==> config.mk <==
export PLATFORM = ihp-sg13g2
export DESIGN_NAME = bram_writer
export DESIGN_NICKNAME = d
export VERILOG_FILES = /design/src/rtl/bram_writer.sv
export SDC_FILE = /design/constraint.sdc
export NUM_CORES = 1
export LEC_CHECK = 0
export ABC_AREA = 1
export BUFFER_PORTS_ARGS = -buffer_cell sg13g2_buf_2
export CELL_PAD_IN_SITES_DETAIL_PLACEMENT = 1
export CELL_PAD_IN_SITES_GLOBAL_PLACEMENT = 2
export CORE_MARGIN = 30
export CORE_UTILIZATION = 40
export DETAILED_ROUTE_END_ITERATION = 10
export GPL_TIMING_DRIVEN = 0
export PLACE_DENSITY = 0.94
export SLEW_MARGIN = 20
export SYNTH_ARGS = -nofsm -noshare
export SYNTH_HDL_FRONTEND = slang
export SYNTH_SLANG_ARGS = --single-unit
==> constraint.sdc <==
create_clock -name clk -period 1.8 [get_ports clk]
set_input_delay 0.18 -clock clk [delete_from_list [all_inputs] [get_ports clk]]
set_output_delay 0.18 -clock clk [all_outputs]
set_load 0.02 [all_outputs]
==> src/rtl/bram_writer.sv <==
// Button/fill driven BRAM port-A writer: debounced push-buttons write a switch word to
// addresses 0..3, and fill_start writes address pattern 0..DEPTH-1 back-to-back.
module bram_writer #(
  parameter int ADDR_W          = 4,
  parameter int DATA_W          = 4,
  parameter int DEPTH           = 16,
  parameter int DEBOUNCE_CYCLES = 1_000_000
) (
  input  logic              clk,
  input  logic              rst_n,
  input  logic [3:0]        btn,
  input  logic [DATA_W-1:0] data_in,
  input  logic              fill_start,
  output logic              bram_en,
  output logic              bram_we,
  output logic [ADDR_W-1:0] bram_addr,
  output logic [DATA_W-1:0] bram_din,
  output logic              busy,
  output logic              done,
  output logic [7:0]        wr_count
);

  localparam int CNT_W = (DEBOUNCE_CYCLES < 2) ? 1 : $clog2(DEBOUNCE_CYCLES);
  localparam logic [CNT_W-1:0]  CNT_MAX   = CNT_W'(DEBOUNCE_CYCLES - 1);
  localparam logic [ADDR_W-1:0] LAST_ADDR = ADDR_W'(DEPTH - 1);

  typedef enum logic [1:0] {IDLE, WRITE, FILL, DONE} state_t;

  state_t            state, state_n;
  logic [1:0]        rst_sync;
  logic              run;
  logic [3:0]        sync1, sync2, deb, deb_d, press;
  logic [CNT_W-1:0]  cnt [4];
  logic [1:0]        press_idx;
  logic              single_press;
  logic              en_n, we_n, busy_n, done_n;
  logic [ADDR_W-1:0] addr_n;
  logic [DATA_W-1:0] din_n;

  // Reset release is retimed; run only rises after reset, so "hold while !run" equals "hold reset values".
  always_ff @(posedge clk or negedge rst_n) begin
    if (!rst_n) rst_sync <= '0;
    else        rst_sync <= {rst_sync[0], 1'b1};
  end

  always_comb run = rst_sync[1];

  always_ff @(posedge clk or negedge rst_n) begin
    if (!rst_n) begin
      sync1 <= '0;
      sync2 <= '0;
      deb   <= '0;
      deb_d <= '0;
      for (int unsigned i = 0; i < 4; i++) cnt[i] <= '0;
    end else if (run) begin
      sync1 <= btn;
      sync2 <= sync1;
      deb_d <= deb;
      for (int unsigned i = 0; i < 4; i++) begin
        if (sync2[i] == deb[i]) begin
          cnt[i] <= '0;
        end else if (cnt[i] == CNT_MAX) begin
          cnt[i] <= '0;
          deb[i] <= sync2[i];
        end else begin
          cnt[i] <= cnt[i] + 1'b1;
        end
      end
    end
  end

  always_comb begin
    press     = deb & ~deb_d;
    press_idx = '0;
    for (int unsigned i = 0; i < 4; i++) begin
      if (press[i]) press_idx = 2'(i);
    end
    single_press = ($countones(press) == 1);
  end

  // Next-state logic also produces next-cycle output values so every output is a flop.
  always_comb begin
    state_n = state;
    en_n    = 1'b0;
    we_n    = 1'b0;
    busy_n  = 1'b0;
    done_n  = 1'b0;
    addr_n  = bram_addr;
    din_n   = bram_din;
    unique case (state)
      IDLE: begin
        if (fill_start) begin
          state_n = FILL;
          en_n    = 1'b1;
          we_n    = 1'b1;
          busy_n  = 1'b1;
          addr_n  = '0;
          din_n   = '0;
        end else if (single_press) begin
          state_n = WRITE;
          en_n    = 1'b1;
          we_n    = 1'b1;
          addr_n  = ADDR_W'(press_idx);
          din_n   = data_in;
        end
      end
      WRITE: state_n = IDLE;
      FILL: begin
        if (bram_addr == LAST_ADDR) begin
          state_n = DONE;
          done_n  = 1'b1;
        end else begin
          en_n   = 1'b1;
          we_n   = 1'b1;
          busy_n = 1'b1;
          addr_n = bram_addr + 1'b1;
          din_n  = DATA_W'(addr_n);
        end
      end
      DONE: state_n = IDLE;
    endcase
  end

  always_ff @(posedge clk or negedge rst_n) begin
    if (!rst_n) begin
      state     <= IDLE;
      bram_en   <= 1'b0;
      bram_we   <= 1'b0;
      bram_addr <= '0;
      bram_din  <= '0;
      busy      <= 1'b0;
      done      <= 1'b0;
      wr_count  <= '0;
    end else if (run) begin
      state     <= state_n;
      bram_en   <= en_n;
      bram_we   <= we_n;
      bram_addr <= addr_n;
      bram_din  <= din_n;
      busy      <= busy_n;
      done      <= done_n;
      if (we_n && wr_count != 8'd255) wr_count <= wr_count + 1'b1;
    end
  end

endmodule

==> ihp-sg13g2_excerpts/config.mk <==
# Some lines of ihp-sg13g2/config.mk
# A value set with ?= is a default, which the design's own settings replace.
export DONT_USE_CELLS += \
sg13g2_lgcp_1 \
sg13g2_sighold \
sg13g2_slgcp_1 \
sg13g2_dfrbp_2
export MIN_ROUTING_LAYER    ?= Metal2
export MAX_ROUTING_LAYER    ?= Metal5
==> ihp-sg13g2_excerpts/tech.lef <==
# Some lines of ihp-sg13g2/lef/sg13g2_tech.lef
LAYER Metal1
  TYPE ROUTING ;
  DIRECTION HORIZONTAL ;
  PITCH 0.42 ;
  WIDTH 0.16 ;
END Metal1
LAYER Metal2
  TYPE ROUTING ;
  DIRECTION VERTICAL ;
  PITCH 0.48 ;
  WIDTH 0.20 ;
END Metal2
LAYER Metal3
  TYPE ROUTING ;
  DIRECTION HORIZONTAL ;
  PITCH 0.42 ;
  WIDTH 0.20 ;
END Metal3
LAYER Metal4
  TYPE ROUTING ;
  DIRECTION VERTICAL ;
  PITCH 0.48 ;
  WIDTH 0.20 ;
END Metal4
LAYER Metal5
  TYPE ROUTING ;
  DIRECTION HORIZONTAL ;
  PITCH 0.42 ;
  WIDTH 0.20 ;
END Metal5
# Some lines of ihp-sg13g2/lef/sg13g2_stdcell.lef
SITE CoreSite
  CLASS CORE ;
  SIZE 0.48 BY 3.78 ;
END CoreSite
==> ihp-sg13g2_excerpts/setRC.tcl <==
# Some lines of ihp-sg13g2/setRC.tcl
# kohm/um and pF/um, for estimates until the routed wires are extracted.
set_layer_rc -layer Metal2 -resistance 2.53519E-03 -capacitance 1.69121E-04
set_layer_rc -layer Metal3 -resistance 1.54329E-03 -capacitance 1.82832E-04
set_layer_rc -layer Metal4 -resistance 6.31424E-04 -capacitance 1.66454E-04
set_layer_rc -layer Metal5 -resistance 6.84051E-04 -capacitance 8.57431E-05
set_wire_rc -signal -resistance 2.07259E-03 -capacitance 1.73072E-04
set_wire_rc -clock -resistance 2.48603E-03 -capacitance 1.44812E-04
==> ihp-sg13g2_excerpts/cells.lib <==
/* An excerpt, not the whole library; the values are those that the flow read. It holds, for a
   selection of cell families, the type with the most total area after synthesis of the first run.
   Some cells of the worst setup path after synthesis of the first run are included. Some of that
   path's arcs have their delay table, with only the index points near the path's slews and loads.
   The other tables are samples, cut to their first index points. Everything else is left out. */
/* ihp-sg13g2/lib/sg13g2_stdcell_typ_1p20V_25C.lib */
library (sg13g2_stdcell_typ_1p20V_25C) {
  delay_model : table_lookup;
  capacitive_load_unit (1,pf);
  leakage_power_unit : "1pW";
  time_unit : "1ns";
  voltage_unit : "1V";
  nom_temperature : 25;
  nom_voltage : 1.2;
  operating_conditions (sg13g2_stdcell_typ_1p20V_25C) {
    process : 1;
    temperature : 25;
    voltage : 1.2;
  }
  lu_table_template (TIMING_DELAY_7x7ds1) {
    variable_1 : input_net_transition;
    variable_2 : total_output_net_capacitance;
  }
  power_lut_template (passive_POWER_7x1ds1) {
    variable_1 : input_transition_time;
  }
  cell (sg13g2_dfrbpq_1) {
    area : 48.9888;
    cell_leakage_power : 510.516;
    pin (Q) {
      direction : "output";
      function : "IQ";
      timing () {
        related_pin : "CLK";
        timing_sense : non_unate;
        timing_type : rising_edge;
        cell_rise (TIMING_DELAY_7x7ds1) {
          index_1 ("0.0186, 0.0966");
          index_2 ("0.001, 0.0234, 0.039");
          values ( \
            "0.156312, 0.221556, 0.264872", \
            "0.193883, 0.259702, 0.303134" \
          );
        }
      }
    }
    pin (CLK) {
      direction : "input";
      capacitance : 0.00276968;
      rise_capacitance : 0.00296935;
      fall_capacitance : 0.00253673;
      internal_power () {
        rise_power (passive_POWER_7x1ds1) {
          index_1 ("0.0186, 0.0966");
          values ( \
            "0.0110468, 0.0106605" \
          );
        }
      }
    }
    pin (D) {
      direction : "input";
      capacitance : 0.00141962;
      rise_capacitance : 0.00140953;
      fall_capacitance : 0.00142972;
    }
    pin (RESET_B) {
      direction : "input";
      capacitance : 0.00508666;
      rise_capacitance : 0.00509659;
      fall_capacitance : 0.00507838;
    }
    ff (IQ,IQN) {
      clear : "RESET_B'";
      clocked_on : "CLK";
      next_state : "D";
    }
  }
  cell (sg13g2_inv_1) {
    area : 5.4432;
    cell_leakage_power : 63.0032;
    pin (Y) {
      direction : "output";
      function : "!(A)";
    }
    pin (A) {
      direction : "input";
      capacitance : 0.00286745;
      rise_capacitance : 0.0029192;
      fall_capacitance : 0.00281571;
    }
  }
  cell (sg13g2_nand2_1) {
    area : 7.2576;
    cell_leakage_power : 81.2456;
    pin (Y) {
      direction : "output";
      function : "!(A*B)";
    }
    pin (A) {
      direction : "input";
      capacitance : 0.00288593;
      rise_capacitance : 0.00292764;
      fall_capacitance : 0.00284422;
    }
    pin (B) {
      direction : "input";
      capacitance : 0.00297812;
      rise_capacitance : 0.00309603;
      fall_capacitance : 0.0028602;
    }
  }
  cell (sg13g2_nand2_2) {
    area : 10.8864;
    pin (Y) {
      direction : "output";
      function : "!(A*B)";
      timing () {
        related_pin : "A";
        timing_sense : negative_unate;
        timing_type : combinational;
        cell_fall (TIMING_DELAY_7x7ds1) {
          index_1 ("0.0186, 0.0966");
          index_2 ("0.001, 0.0468, 0.078");
          values ( \
            "0.027759, 0.128487, 0.194985", \
            "0.0486642, 0.169885, 0.237191" \
          );
        }
      }
    }
    pin (A) {
      direction : "input";
      capacitance : 0.00559162;
      rise_capacitance : 0.00568422;
      fall_capacitance : 0.00549903;
    }
    pin (B) {
      direction : "input";
      capacitance : 0.00571313;
      rise_capacitance : 0.00595231;
      fall_capacitance : 0.00547395;
    }
  }
  cell (sg13g2_nand2b_1) {
    area : 9.072;
    pin (Y) {
      direction : "output";
      function : "!(!A_N*B)";
      timing () {
        related_pin : "B";
        timing_sense : negative_unate;
        timing_type : combinational;
        cell_rise (TIMING_DELAY_7x7ds1) {
          index_1 ("0.0186, 0.0966");
          index_2 ("0.001, 0.0234, 0.039");
          values ( \
            "0.0261567, 0.0904872, 0.133911", \
            "0.0523392, 0.133828, 0.178331" \
          );
        }
      }
    }
    pin (A_N) {
      direction : "input";
      capacitance : 0.00224218;
      rise_capacitance : 0.0022721;
      fall_capacitance : 0.00221226;
    }
    pin (B) {
      direction : "input";
      capacitance : 0.00302537;
      rise_capacitance : 0.00314371;
      fall_capacitance : 0.00290704;
    }
  }
  cell (sg13g2_nor2b_2) {
    area : 12.7008;
    pin (Y) {
      direction : "output";
      function : "!(A+!B_N)";
      timing () {
        related_pin : "B_N";
        timing_sense : positive_unate;
        timing_type : combinational;
        cell_rise (TIMING_DELAY_7x7ds1) {
          index_1 ("0.0186, 0.0966");
          index_2 ("0.001, 0.0468");
          values ( \
            "0.0785573, 0.213982", \
            "0.116584, 0.252127" \
          );
        }
      }
    }
    pin (A) {
      direction : "input";
      capacitance : 0.00567165;
      rise_capacitance : 0.00582798;
      fall_capacitance : 0.00551533;
    }
    pin (B_N) {
      direction : "input";
      capacitance : 0.00268047;
      rise_capacitance : 0.00272502;
      fall_capacitance : 0.00263592;
    }
  }
  cell (sg13g2_nor3_2) {
    area : 16.3296;
    pin (Y) {
      direction : "output";
      function : "!(A+B+C)";
      timing () {
        related_pin : "C";
        timing_sense : negative_unate;
        timing_type : combinational;
        cell_rise (TIMING_DELAY_7x7ds1) {
          index_1 ("0.0186, 0.0966, 0.174, 0.3294");
          index_2 ("0.001, 0.0468");
          values ( \
            "0.0462979, 0.253526", \
            "0.0695274, 0.282839", \
            "0.0837911, 0.313448", \
            "0.103388, 0.372808" \
          );
        }
      }
    }
    pin (A) {
      direction : "input";
      capacitance : 0.00575969;
      rise_capacitance : 0.00569391;
      fall_capacitance : 0.00582547;
    }
    pin (B) {
      direction : "input";
      capacitance : 0.0057518;
      rise_capacitance : 0.00575015;
      fall_capacitance : 0.00575344;
    }
    pin (C) {
      direction : "input";
      capacitance : 0.00557185;
      rise_capacitance : 0.00574315;
      fall_capacitance : 0.00540054;
    }
  }
  cell (sg13g2_o21ai_1) {
    area : 9.072;
    cell_leakage_power : 126.64;
    pin (Y) {
      direction : "output";
      function : "!((A1+A2)*B1)";
    }
    pin (A1) {
      direction : "input";
      capacitance : 0.00337155;
      rise_capacitance : 0.00346418;
      fall_capacitance : 0.00327892;
    }
    pin (A2) {
      direction : "input";
      capacitance : 0.0033406;
      rise_capacitance : 0.00352754;
      fall_capacitance : 0.00315366;
    }
    pin (B1) {
      direction : "input";
      capacitance : 0.00320963;
      rise_capacitance : 0.00329962;
      fall_capacitance : 0.00311964;
    }
  }
}
Use of the excerpt's cells after synthesis of the first run
- cells by type (cell type ; count ; area of all instances (um2)):
    dfrbpq_1 ; 119 ; 5829.7
    nand2_1 ; 117 ; 849.1
    o21ai_1 ; 77 ; 698.5
    inv_1 ; 126 ; 685.8
    nor3_2 ; 12 ; 196.0
    nand2b_1 ; 5 ; 45.4
    nand2_2 ; 4 ; 43.5
    nor2b_2 ; 1 ; 12.7
    types not in the excerpt (20) ; 272 ; 2548.9
    total ; 733 ; 10909.7

Worst setup path after synthesis of the first run, arc by arc
No wires, ideal clock.
- path kind: flip-flop to flip-flop
- clock arrival at the launching flip-flop: 0.0000 ns
- arc by arc (cell type ; arc ; edges ; input slew (ns) ; fanout ; output load (pF) ; cell delay (ns)):
    dfrbpq_1 ; CLK to Q ; rise to rise ; 0.0000 ; 3 ; 0.0116 ; 0.1782
    nand2_2 ; A to Y ; rise to fall ; 0.0579 ; 3 ; 0.0114 ; 0.0634
    nor3_2 ; C to Y ; fall to rise ; 0.0522 ; 3 ; 0.0088 ; 0.0918
    nand4_1 ; A to Y ; rise to fall ; 0.0952 ; 3 ; 0.0111 ; 0.1666
    nor3_2 ; C to Y ; fall to rise ; 0.1625 ; 4 ; 0.0117 ; 0.1346
    nand4_1 ; A to Y ; rise to fall ; 0.1274 ; 4 ; 0.0140 ; 0.2021
    nor3_2 ; C to Y ; fall to rise ; 0.1956 ; 4 ; 0.0117 ; 0.1413
    nand3_1 ; A to Y ; rise to fall ; 0.1320 ; 4 ; 0.0140 ; 0.1675
    nor3_2 ; C to Y ; fall to rise ; 0.1499 ; 2 ; 0.0058 ; 0.1031
    nand2_1 ; A to Y ; rise to fall ; 0.0926 ; 1 ; 0.0029 ; 0.0613
    nand2b_1 ; B to Y ; fall to rise ; 0.0431 ; 1 ; 0.0027 ; 0.0398
    nor2b_2 ; B_N to Y ; rise to rise ; 0.0306 ; 1 ; 0.0014 ; 0.0856
- arrival: 1.4354 ns
- data required time: 1.6811 ns
- path slack: 0.2457 ns

==> results.cfg, run 1 <==
[floorplanning]
well_tap_count = 0
core_area_mm2 = 0.02676
chipWidth_um = 225.2
rows = 43
start_util = 0.4077
die_area_mm2 = 0.05069
num_io_pins = 31
dieHeight_um = 225.2

[clock_tree]
root_buffer = buf_8
clk_pin_slew_ns = 0.02
cts_buffers = 49
clock_latency_ns = 0.37
cts_tree = done
cts-htree-levels = 5
clk_path_buf_depth = 3
clock-sinks = 119

[power_and_ir_drop]
p_int_uw = 7031
power_density_mw_per_mm2 = 654.6
p_sw_uw = 1840
switching_share = 0.2074
vdd_ir_drop_max_v = 0.009166
p_comb_frac = 0.107
p_clk_frac = 0.420
seqPwrFrac = 0.473
p_leak_uw = 0.8089
p_total_uw = 8872

[setup_path]
path_cells = nand3_1, nor3_2, nand3_1, nor3_2, inv_2, nor3_2, nand2_2, nor2_2, nand4_1, nor2_2, buf_1, and2_1, nor3_1
r2r_cells = 13
r2r_start = cnt[1]
cp.required_ns = 2.04
slowest_stage = dfrbpq_2
worstSetupStartpointType = flop
r2r-end = cnt[18]
worstSetupPathType = reg -> reg
cp_data_arrival_time_ns = 2.05
cp_max_fo = 4
r2r_setup_slack_ns = -0.008
cp_common_cell = nor3_2
slowest_delay_ns = 0.19
end_kind = flop

[hold_path]
hold_path_startpoint = fill_start
worstHoldEndpoint = state[1]
min-delay-path-class = in -> reg
holdPathStages = 3

[timing]
finalSetupViolations = 2
finalHoldViolations = 0
fin_hold_ws_ns = 0.02938
setup_tns_ns = -0.008620
setup_slack_ns = -0.008083
drv_fanout = 1
worst_pin_slew_ns = 0.3544
min_period_ns = 1.808
timing.slew.headroom = 0.8587
slew_viol_final = 0
worst_clock_skew_ns = 0.007005
fmax_ghz = 0.5531
fin_crit_sh = 1.004
rsz0062_at_grt = yes

[routing]
drtIter0Drc = 257
wl_metal2_um = 14130
dr_wl_metal4_um = 1042
postRouteAntennaNets = 0
route.detailed.drc = 0
wl_metal3_um = 8879
wire_per_inst_um = 26.37
drtPass1Iterations = 4
wl_um = 24050
viasPerCell = 6.123
vias = 5584

[final_layout]
drive_gt1_frac = 0.1535
fin_nets = 916
fillers = 1857
layout.cells.non_filler = 912
diodes = 0
syn_to_final_growth_pct = 24.23

[synth]
synth_top_area_cell = dfrbpq_1
ys_ff_latch = 119
syn_area_per_cell_um2 = 14.88
yosys-top-cells-area = dfrbpq_1, nand2_1, o21ai_1, inv_1, nand3_1
syn_nets = 744
yosys_warnings = 1
synthesis.instances = 733
syn_area_mm2 = 0.01091
post_synth_num_cell_types = 28
seq_area_frac_synth = 0.5344
synth.top_cell.area_share = 0.5344

[global_routing]
grt_pass1_vias = 5679
grt_max_degree = 17
antenna_found_initial = 0
gr-total-overflow = 0
grt_first_pass_wirelength_um = 37170
track_usage = 0.06123

[place]
gp_congestion = 0.4767
dp_hpwl_um = 16830
port-buffer-count = 30
dp.cells = 799

[flow_run]
drv_cap = 0

[status]
status = finished with violations
violations = max-fanout violations, negative setup slack
==> per-layer routing <==
layer / track usage / share of wire / up-vias
Metal3: 0.08444 / 0.37 / 132
Metal4: 0.001615 / 0.043 / 0
Metal2: 0.1681 / 0.59 / 2602
Metal1: - / - / 2850
Metal5: 0 / 0 / -
==> worst max path at each step <==
stage / startpoint / to / slack [ns] / cells past startpoint
6_report: cnt[1] / cnt[18] / -0.008 / 13
5_1_grt: cnt[1] / cnt[18] / -0.15 / 13
4_1_cts: cnt[40] / cnt[59] / 0.005 / 12
3_5_place_dp: cnt[40] / cnt[58] / -0.21 / 10
3_3_place_gp: rst_n / cnt[31] / -0.09 / 1
2_1_floorplan: cnt[40] / cnt[59] / 0.25 / 11
==> cells in the mapped netlist (all sizes together) <==
cell	count
nand2	121
nand4	20
nand2b	5
nand3b	3
nor2b	11
tiehi	1
xor2	6
and3	2
a22oi	8
nand3	67
nor3	29
nor2	57
nor4	8
a221oi	2
o21ai	77
a21oi	30
inv	131
buf	18
dfrbpq	119
a21o	4
mux2	5
xnor2	7
and2	2
==> power by group through the flow <==
stage,Combinational (uW),Sequential [uW],Clock (uW)
floorplan,439,4270,0
detailed placement,892,4210,0
CTS,915,4190,3740
global placement,820,4200,0
global route,1050,4230,3890
finish,949,4200,3730
==> what timing repair did <==
action,in CTS,in global routing
resized for setup,10,24
hold buffers,2,1
pin swaps,16,33
endpoints found under the hold margin,2,1
setup buffers,16,36
setup endpoints to repair,39,43
==> cell usage in the layout (no fill, tap or decap), types with 13 or more instances in the layout <==
cell / count
a21oi_1: 26
buf_1: 94
buf_16: 16
buf_2: 40
buf_8: 33
dfrbpq_1: 110
inv_1: 134
nand2_1: 114
nand3_1: 67
nand4_1: 20
nor2_1: 51
nor3_1: 13
nor3_2: 16
o21ai_1: 77
==> state kept, by name (all words and copies together), names as in the netlist <==
signal and count:
sync2 4, cnt 80, deb_d 4, bram_we 1
busy 1, bram_din 4, rst_sync 2, done 1
wr_count 8, state 2, deb 4, sync1 4
bram_addr 4
==> worst max-delay path, delay by kind of cell, from the launching register on <==
kind	cells	cell delay (ns)
simple gates	11	1.35
flops	1	0.19
buf+inv	2	0.15
==> cell type report <==
cell class	count	area [um2]	share of cell area
sequential	119	5846	0.4313
multi-input combinational	464	4300	0.3173
clock buffer	49	1504	0.1110
clock inverter	9	48.99	0.003614
inverter	131	723.9	0.05341
tie	1	7.258	0.0005355
buffer	18	130.6	0.009639
timing repair buffer	121	992.5	0.07323
==> cell families (layout without fill, tap and decap cells) <==
group | Yosys count | count (layout) | share of synthesized area
AOI/OAI and AO/OA | 121 | 121 | 0.1042
xor gates and xnor gates | 13 | 13 | 0.01730
buffers and inverters | 149 | 328 | 0.07817
DFF | 119 | 119 | 0.5344
muxes | 5 | 5 | 0.008316
other | 1 | 1 | 0.0006652
and+or+nand+nor | 325 | 325 | 0.2570
==> metrics by stage <==
stage          area, um2  setup WS (ns)    util
2_1_floorplan      10910         0.2457       -
3_3_place_gp       11180       -0.08815  0.4179
3_5_place_dp       11440        -0.2140  0.4276
4_1_cts            13190       0.005234  0.4928
5_1_grt            13550        -0.1460  0.5065
6_report           13550      -0.008083  0.5065
(Power assumes the default switching activity.)
==> run 2, diff against run 1 <==
--- a/config.mk
+++ b/config.mk
@@ -7,7 +7,7 @@
 export LEC_CHECK = 0
 export ABC_AREA = 1
 export BUFFER_PORTS_ARGS = -buffer_cell sg13g2_buf_2
-export CELL_PAD_IN_SITES_DETAIL_PLACEMENT = 1
+export CELL_PAD_IN_SITES_DETAIL_PLACEMENT = 2
 export CELL_PAD_IN_SITES_GLOBAL_PLACEMENT = 2
 export CORE_MARGIN = 30
 export CORE_UTILIZATION = 40
==> results.cfg, run 2 (synthesis results as in run 1) <==
[timing]
fin_hold_ws_ns = 0.02928
worst_clock_skew_ns = 0.008444
drv_fanout = 1
slew_viol_final = 0
finalSetupViolations = 14
worst_pin_slew_ns = 0.4224
setup_tns_ns = -0.9704
finalHoldViolations = 0
fin_crit_sh = 1.098
fmax_ghz = 0.5058
min_period_ns = 1.977
timing.slew.headroom = 0.8315
setup_slack_ns = -0.1771
rsz0062_at_grt = yes

[final_layout]
drive_gt1_frac = 0.1697
fin_nets = 947
largest_reg_flops = 80
mostFrequentLayoutCells = inv_1, buf_1, nand2_1, dfrbpq_1, o21ai_1
diodes = 0
regMostFlops = cnt
syn_to_final_growth_pct = 27.06
reg_top3 = cnt x80, wr_count x8
stdcell_area_mm2 = 0.01386
layout.cells.non_filler = 943
final_common_cell = inv_1
fillers = 1668

[place]
port-buffer-count = 30
dp.cells = 799
pre_cts_ws_ns = -0.2925
placed_cell_area_mm2 = 0.01144
gp_congestion = 0.4767
dp_hpwl_um = 18640

[floorplanning]
well_tap_count = 0
rows = 43
num_io_pins = 31
die_area_mm2 = 0.05069
chipWidth_um = 225.2
dieHeight_um = 225.2
start_util = 0.4077
core_area_mm2 = 0.02676

[routing]
viasPerCell = 7.284
drtIter0Drc = 627
vias = 6869
route.detailed.drc = 0
postRouteAntennaNets = 0
wl_um = 39030
wire_per_inst_um = 41.39
drtPass1Iterations = 5

[setup_path]
worstSetupPathType = reg -> reg
r2r_start = cnt[2]
cp.required_ns = 2.05
crit_start = cnt[2]
cp_data_arrival_time_ns = 2.23
worstSetupStartpointType = flop
path_cells = nand3_1, nor3_2, nand3_1, nor3_1, inv_1, nor3_2, nand2_2, nor2_2, nand4_1, nor2_2, nand3_1, nand2_1, nor2_2
cp_max_fo = 4
cpLargestDelayFamily = simple AND/OR/NAND/NOR gates
crit_buf_inv = 1
slowest_delay_ns = 0.20
slowest_stage = nand3_1
end_kind = flop

[power_and_ir_drop]
p_leak_uw = 0.8804
vdd_ir_drop_max_v = 0.01080
power_density_mw_per_mm2 = 664.8

[global_routing]
grt_max_degree = 17
gr-total-overflow = 0
track_usage = 0.08857
grt_pass1_vias = 6459
antenna_found_initial = 0
grt_first_pass_wirelength_um = 51150

[status]
violations = max-fanout violations, negative setup slack
status = finished with violations

[clock_tree]
root_buffer = buf_8
clk_path_buf_depth = 3
clk_pin_slew_ns = 0.03
clock-sinks = 119
cts-htree-levels = 5
cts_buffers = 49
clock_latency_ns = 0.38
cts_tree = done

[hold_path]
min-delay-path-class = in -> reg
hold_path_startpoint = btn[2]

[flow_run]
drv_cap = 0
run 2: cell type report:
class,instances,area (um2),area share
multi-input combinational,464,4351,0.3139
inverter,131,725.8,0.05236
tie,1,7.258,0.0005236
clock inverter,9,48.99,0.003534
buffer,17,123.4,0.008901
sequential,119,5848,0.4219
clock buffer,49,1504,0.1085
timing repair buffer,153,1254,0.09045
run 2: layer usage:
layer   GRT usage  vias up  wire, um
Metal1          -     2904         -
Metal4    0.01615        6      3636
Metal5          0        -        57
Metal2     0.2521     3552     22970
Metal3     0.1042      407     12370
run 2: power by group:
group,switching [uW],internal (uW),total [uW]
sequential,196,4040,4230
clock,1220,2650,3880
combinational,749,357,1110
total,2170,7040,9220
run 2: repair_timing:
item | CTS | global route
setup buffers | 47 | 45
setup endpoints to repair | 49 | 62
pin swaps | 19 | 41
hold endpoints to repair | 2 | 2
resized for setup | 16 | 38
hold buffers | 2 | 2
run 2: through the flow:
step / util / power, uW
2_1_floorplan: - / 4708
3_3_place_gp: 0.4179 / 5017
3_5_place_dp: 0.4276 / 5114
4_1_cts: 0.5027 / 8955
5_1_grt: 0.5180 / 9461
6_report: 0.5180 / 9215
run 2: path summary, 6_finish.rpt:
| check | cells past startpoint | endpoint | slack (ns) |
|---|---|---|---|
| setup / recovery | 13 | cnt[19] | -0.18 |
| hold / removal | 2 | sync1[2] | 0.03 |
| setup reg to reg | 13 | cnt[19] | -0.18 |
| hold reg to reg | 0 | rst_sync[1] | 0.20 |
| max in group asynchronous | 5 | bram_addr[3] | 0.75 |
| min in group asynchronous | 3 | cnt[56] | 0.34 |
==> run 3, diff against run 2 <==
==> constraint.sdc (replaced) <==
create_clock -name clk -period 1.85 [get_ports clk]
set_input_delay 0.185 -clock clk [delete_from_list [all_inputs] [get_ports clk]]
set_output_delay 0.185 -clock clk [all_outputs]
set_load 0.02 [all_outputs]
==> results.cfg, run 3 (synthesis results as in run 1) <==
[floorplanning]
chipWidth_um = 225.2
well_tap_count = 0
start_util = 0.4077
dieHeight_um = 225.2
die_area_mm2 = 0.05069
core_area_mm2 = 0.02676
rows = 43
num_io_pins = 31

[routing]
vias = 6282
drtPass1Iterations = 5
drtIter0Drc = 456
wire_per_inst_um = 37.48
wl_um = 34030
postRouteAntennaNets = 0
route.detailed.drc = 0
viasPerCell = 6.919

[timing]
worst_clock_skew_ns = 0.007004
timing.slew.headroom = 0.8477
fin_hold_ws_ns = 0.02486
finalHoldViolations = 0
setup_slack_ns = -0.1862
worst_pin_slew_ns = 0.3819
finalSetupViolations = 3
min_period_ns = 2.036
slew_viol_final = 0
rsz0062_at_grt = yes
fmax_ghz = 0.4911
drv_fanout = 1
fin_crit_sh = 1.101

[final_layout]
drive_gt1_frac = 0.1553
seq_area_mm2 = 0.005839
regMostFlops = cnt
fin_nets = 912
fillers = 1656
diodes = 0
multi_input_area_mm2 = 0.004311
syn_to_final_growth_pct = 23.93
reg_top3 = cnt x80, wr_count x8
final_common_cell = inv_1
mostFrequentLayoutCells = inv_1, dfrbpq_1, nand2_1, buf_1, o21ai_1
largest_reg_flops = 80

[setup_path]
r2r_start = cnt[4]
crit_start = cnt[4]
cp.required_ns = 2.09
cp_max_fo = 4
slowest_stage = dfrbpq_1
worstSetupStartpointType = flop
cp_data_arrival_time_ns = 2.28
cp_common_cell = nor2_2
slowest_delay_ns = 0.21
end_kind = flop
worstSetupPathType = reg -> reg
path_cells = nand2_1, nor3_2, nand3_1, nor3_1, inv_1, nor3_2, nand2_2, nor2_2, nand4_1, nor2_2, nand3_1, nand2_1, nor2_2

[hold_path]
hold_path_startpoint = data_in[2]
min-delay-path-class = in -> reg

[clock_tree]
cts_buffers = 49
cts-htree-levels = 5
root_buffer = buf_8
clk_path_buf_depth = 3
clk_pin_slew_ns = 0.02
clock_latency_ns = 0.37
cts_tree = done
clock-sinks = 119

[power_and_ir_drop]
p_total_uw = 8824
p_int_uw = 6834
p_clk_frac = 0.420
power_density_mw_per_mm2 = 652.6
p_sw_uw = 1990
p_comb_frac = 0.114
switching_share = 0.2255
vdd_ir_drop_max_v = 0.01141
seqPwrFrac = 0.465
p_leak_uw = 0.9039

[place]
gp_congestion = 0.4767
port-buffer-count = 30
dp_hpwl_um = 18640

[global_routing]
grt_max_degree = 17
track_usage = 0.08110
grt_first_pass_wirelength_um = 47640
grt_pass1_vias = 6148
gr-total-overflow = 0
antenna_found_initial = 0

[flow_run]
drv_cap = 0

[status]
status = finished with violations
violations = max-fanout violations, negative setup slack
[run 3: metrics by stage]
step | setup TNS (ns) | worst slack [ns] | utilization | instances | cell area, um2
2_1_floorplan | 0 | 0.2957 | - | 733 | 10910
3_3_place_gp | -2.294 | -0.04315 | 0.4179 | 763 | 11180
4_1_cts | -0.02892 | -0.02892 | 0.4936 | 877 | 13210
6_report | -0.3738 | -0.1862 | 0.5053 | 908 | 13520
3_5_place_dp | -2.876 | -0.2425 | 0.4276 | 799 | 11440
5_1_grt | -1.876 | -0.2902 | 0.5053 | 908 | 13520
[run 3: repair_timing]
item / CTS / global route
endpoints found under the hold margin: 1 / 0
setup buffers: 19 / 31
pin swaps: 13 / 27
endpoints found under the setup margin: 44 / 44
resized for setup: 10 / 23
hold buffers: 1 / 0
[run 3: worst paths after layout]
kind                                     to  slack [ns]  cells past startpoint
worst max-delay path                cnt[19]       -0.19                     13
worst min-delay path            bram_din[2]        0.02                      3
worst max register to register      cnt[19]       -0.19                     13
worst min register to register  rst_sync[1]        0.19                      0
max in group asynchronous       bram_din[2]        0.83                      5
min in group asynchronous           cnt[56]        0.35                      3
[run 3: power by group through the flow]
stage | combinational (uW) | sequential, uW | clock [uW]
CTS | 953 | 4080 | 3670
finish | 1010 | 4110 | 3710
global route | 1110 | 4130 | 3840
floorplan | 427 | 4150 | 0
detailed placement | 884 | 4090 | 0
global placement | 798 | 4080 | 0
[run 3: worst max-delay path: cells and delay by family (launching register included)]
kind / cells / cell delay (ns)
and+or+nand+nor: 12 / 1.61
buffers and inverters: 1 / 0.10
DFF: 1 / 0.21
[run 3: final cells by class]
cell class / count / share of cell area
clock inverter: 9 / 0.003623
tie: 1 / 0.0005368
clock buffer: 49 / 0.1112
timing repair buffer: 117 / 0.07085
sequential: 119 / 0.4318
inverter: 131 / 0.05341
buffer: 18 / 0.009662
multi-input combinational: 464 / 0.3188
[run 3: routing by layer]
layer	GRT usage	up-vias	wire length (um)
Metal5	0	-	0
Metal4	0.004504	0	2161
Metal3	0.1000	255	11240
Metal2	0.2353	3188	20620
Metal1	-	2839	-
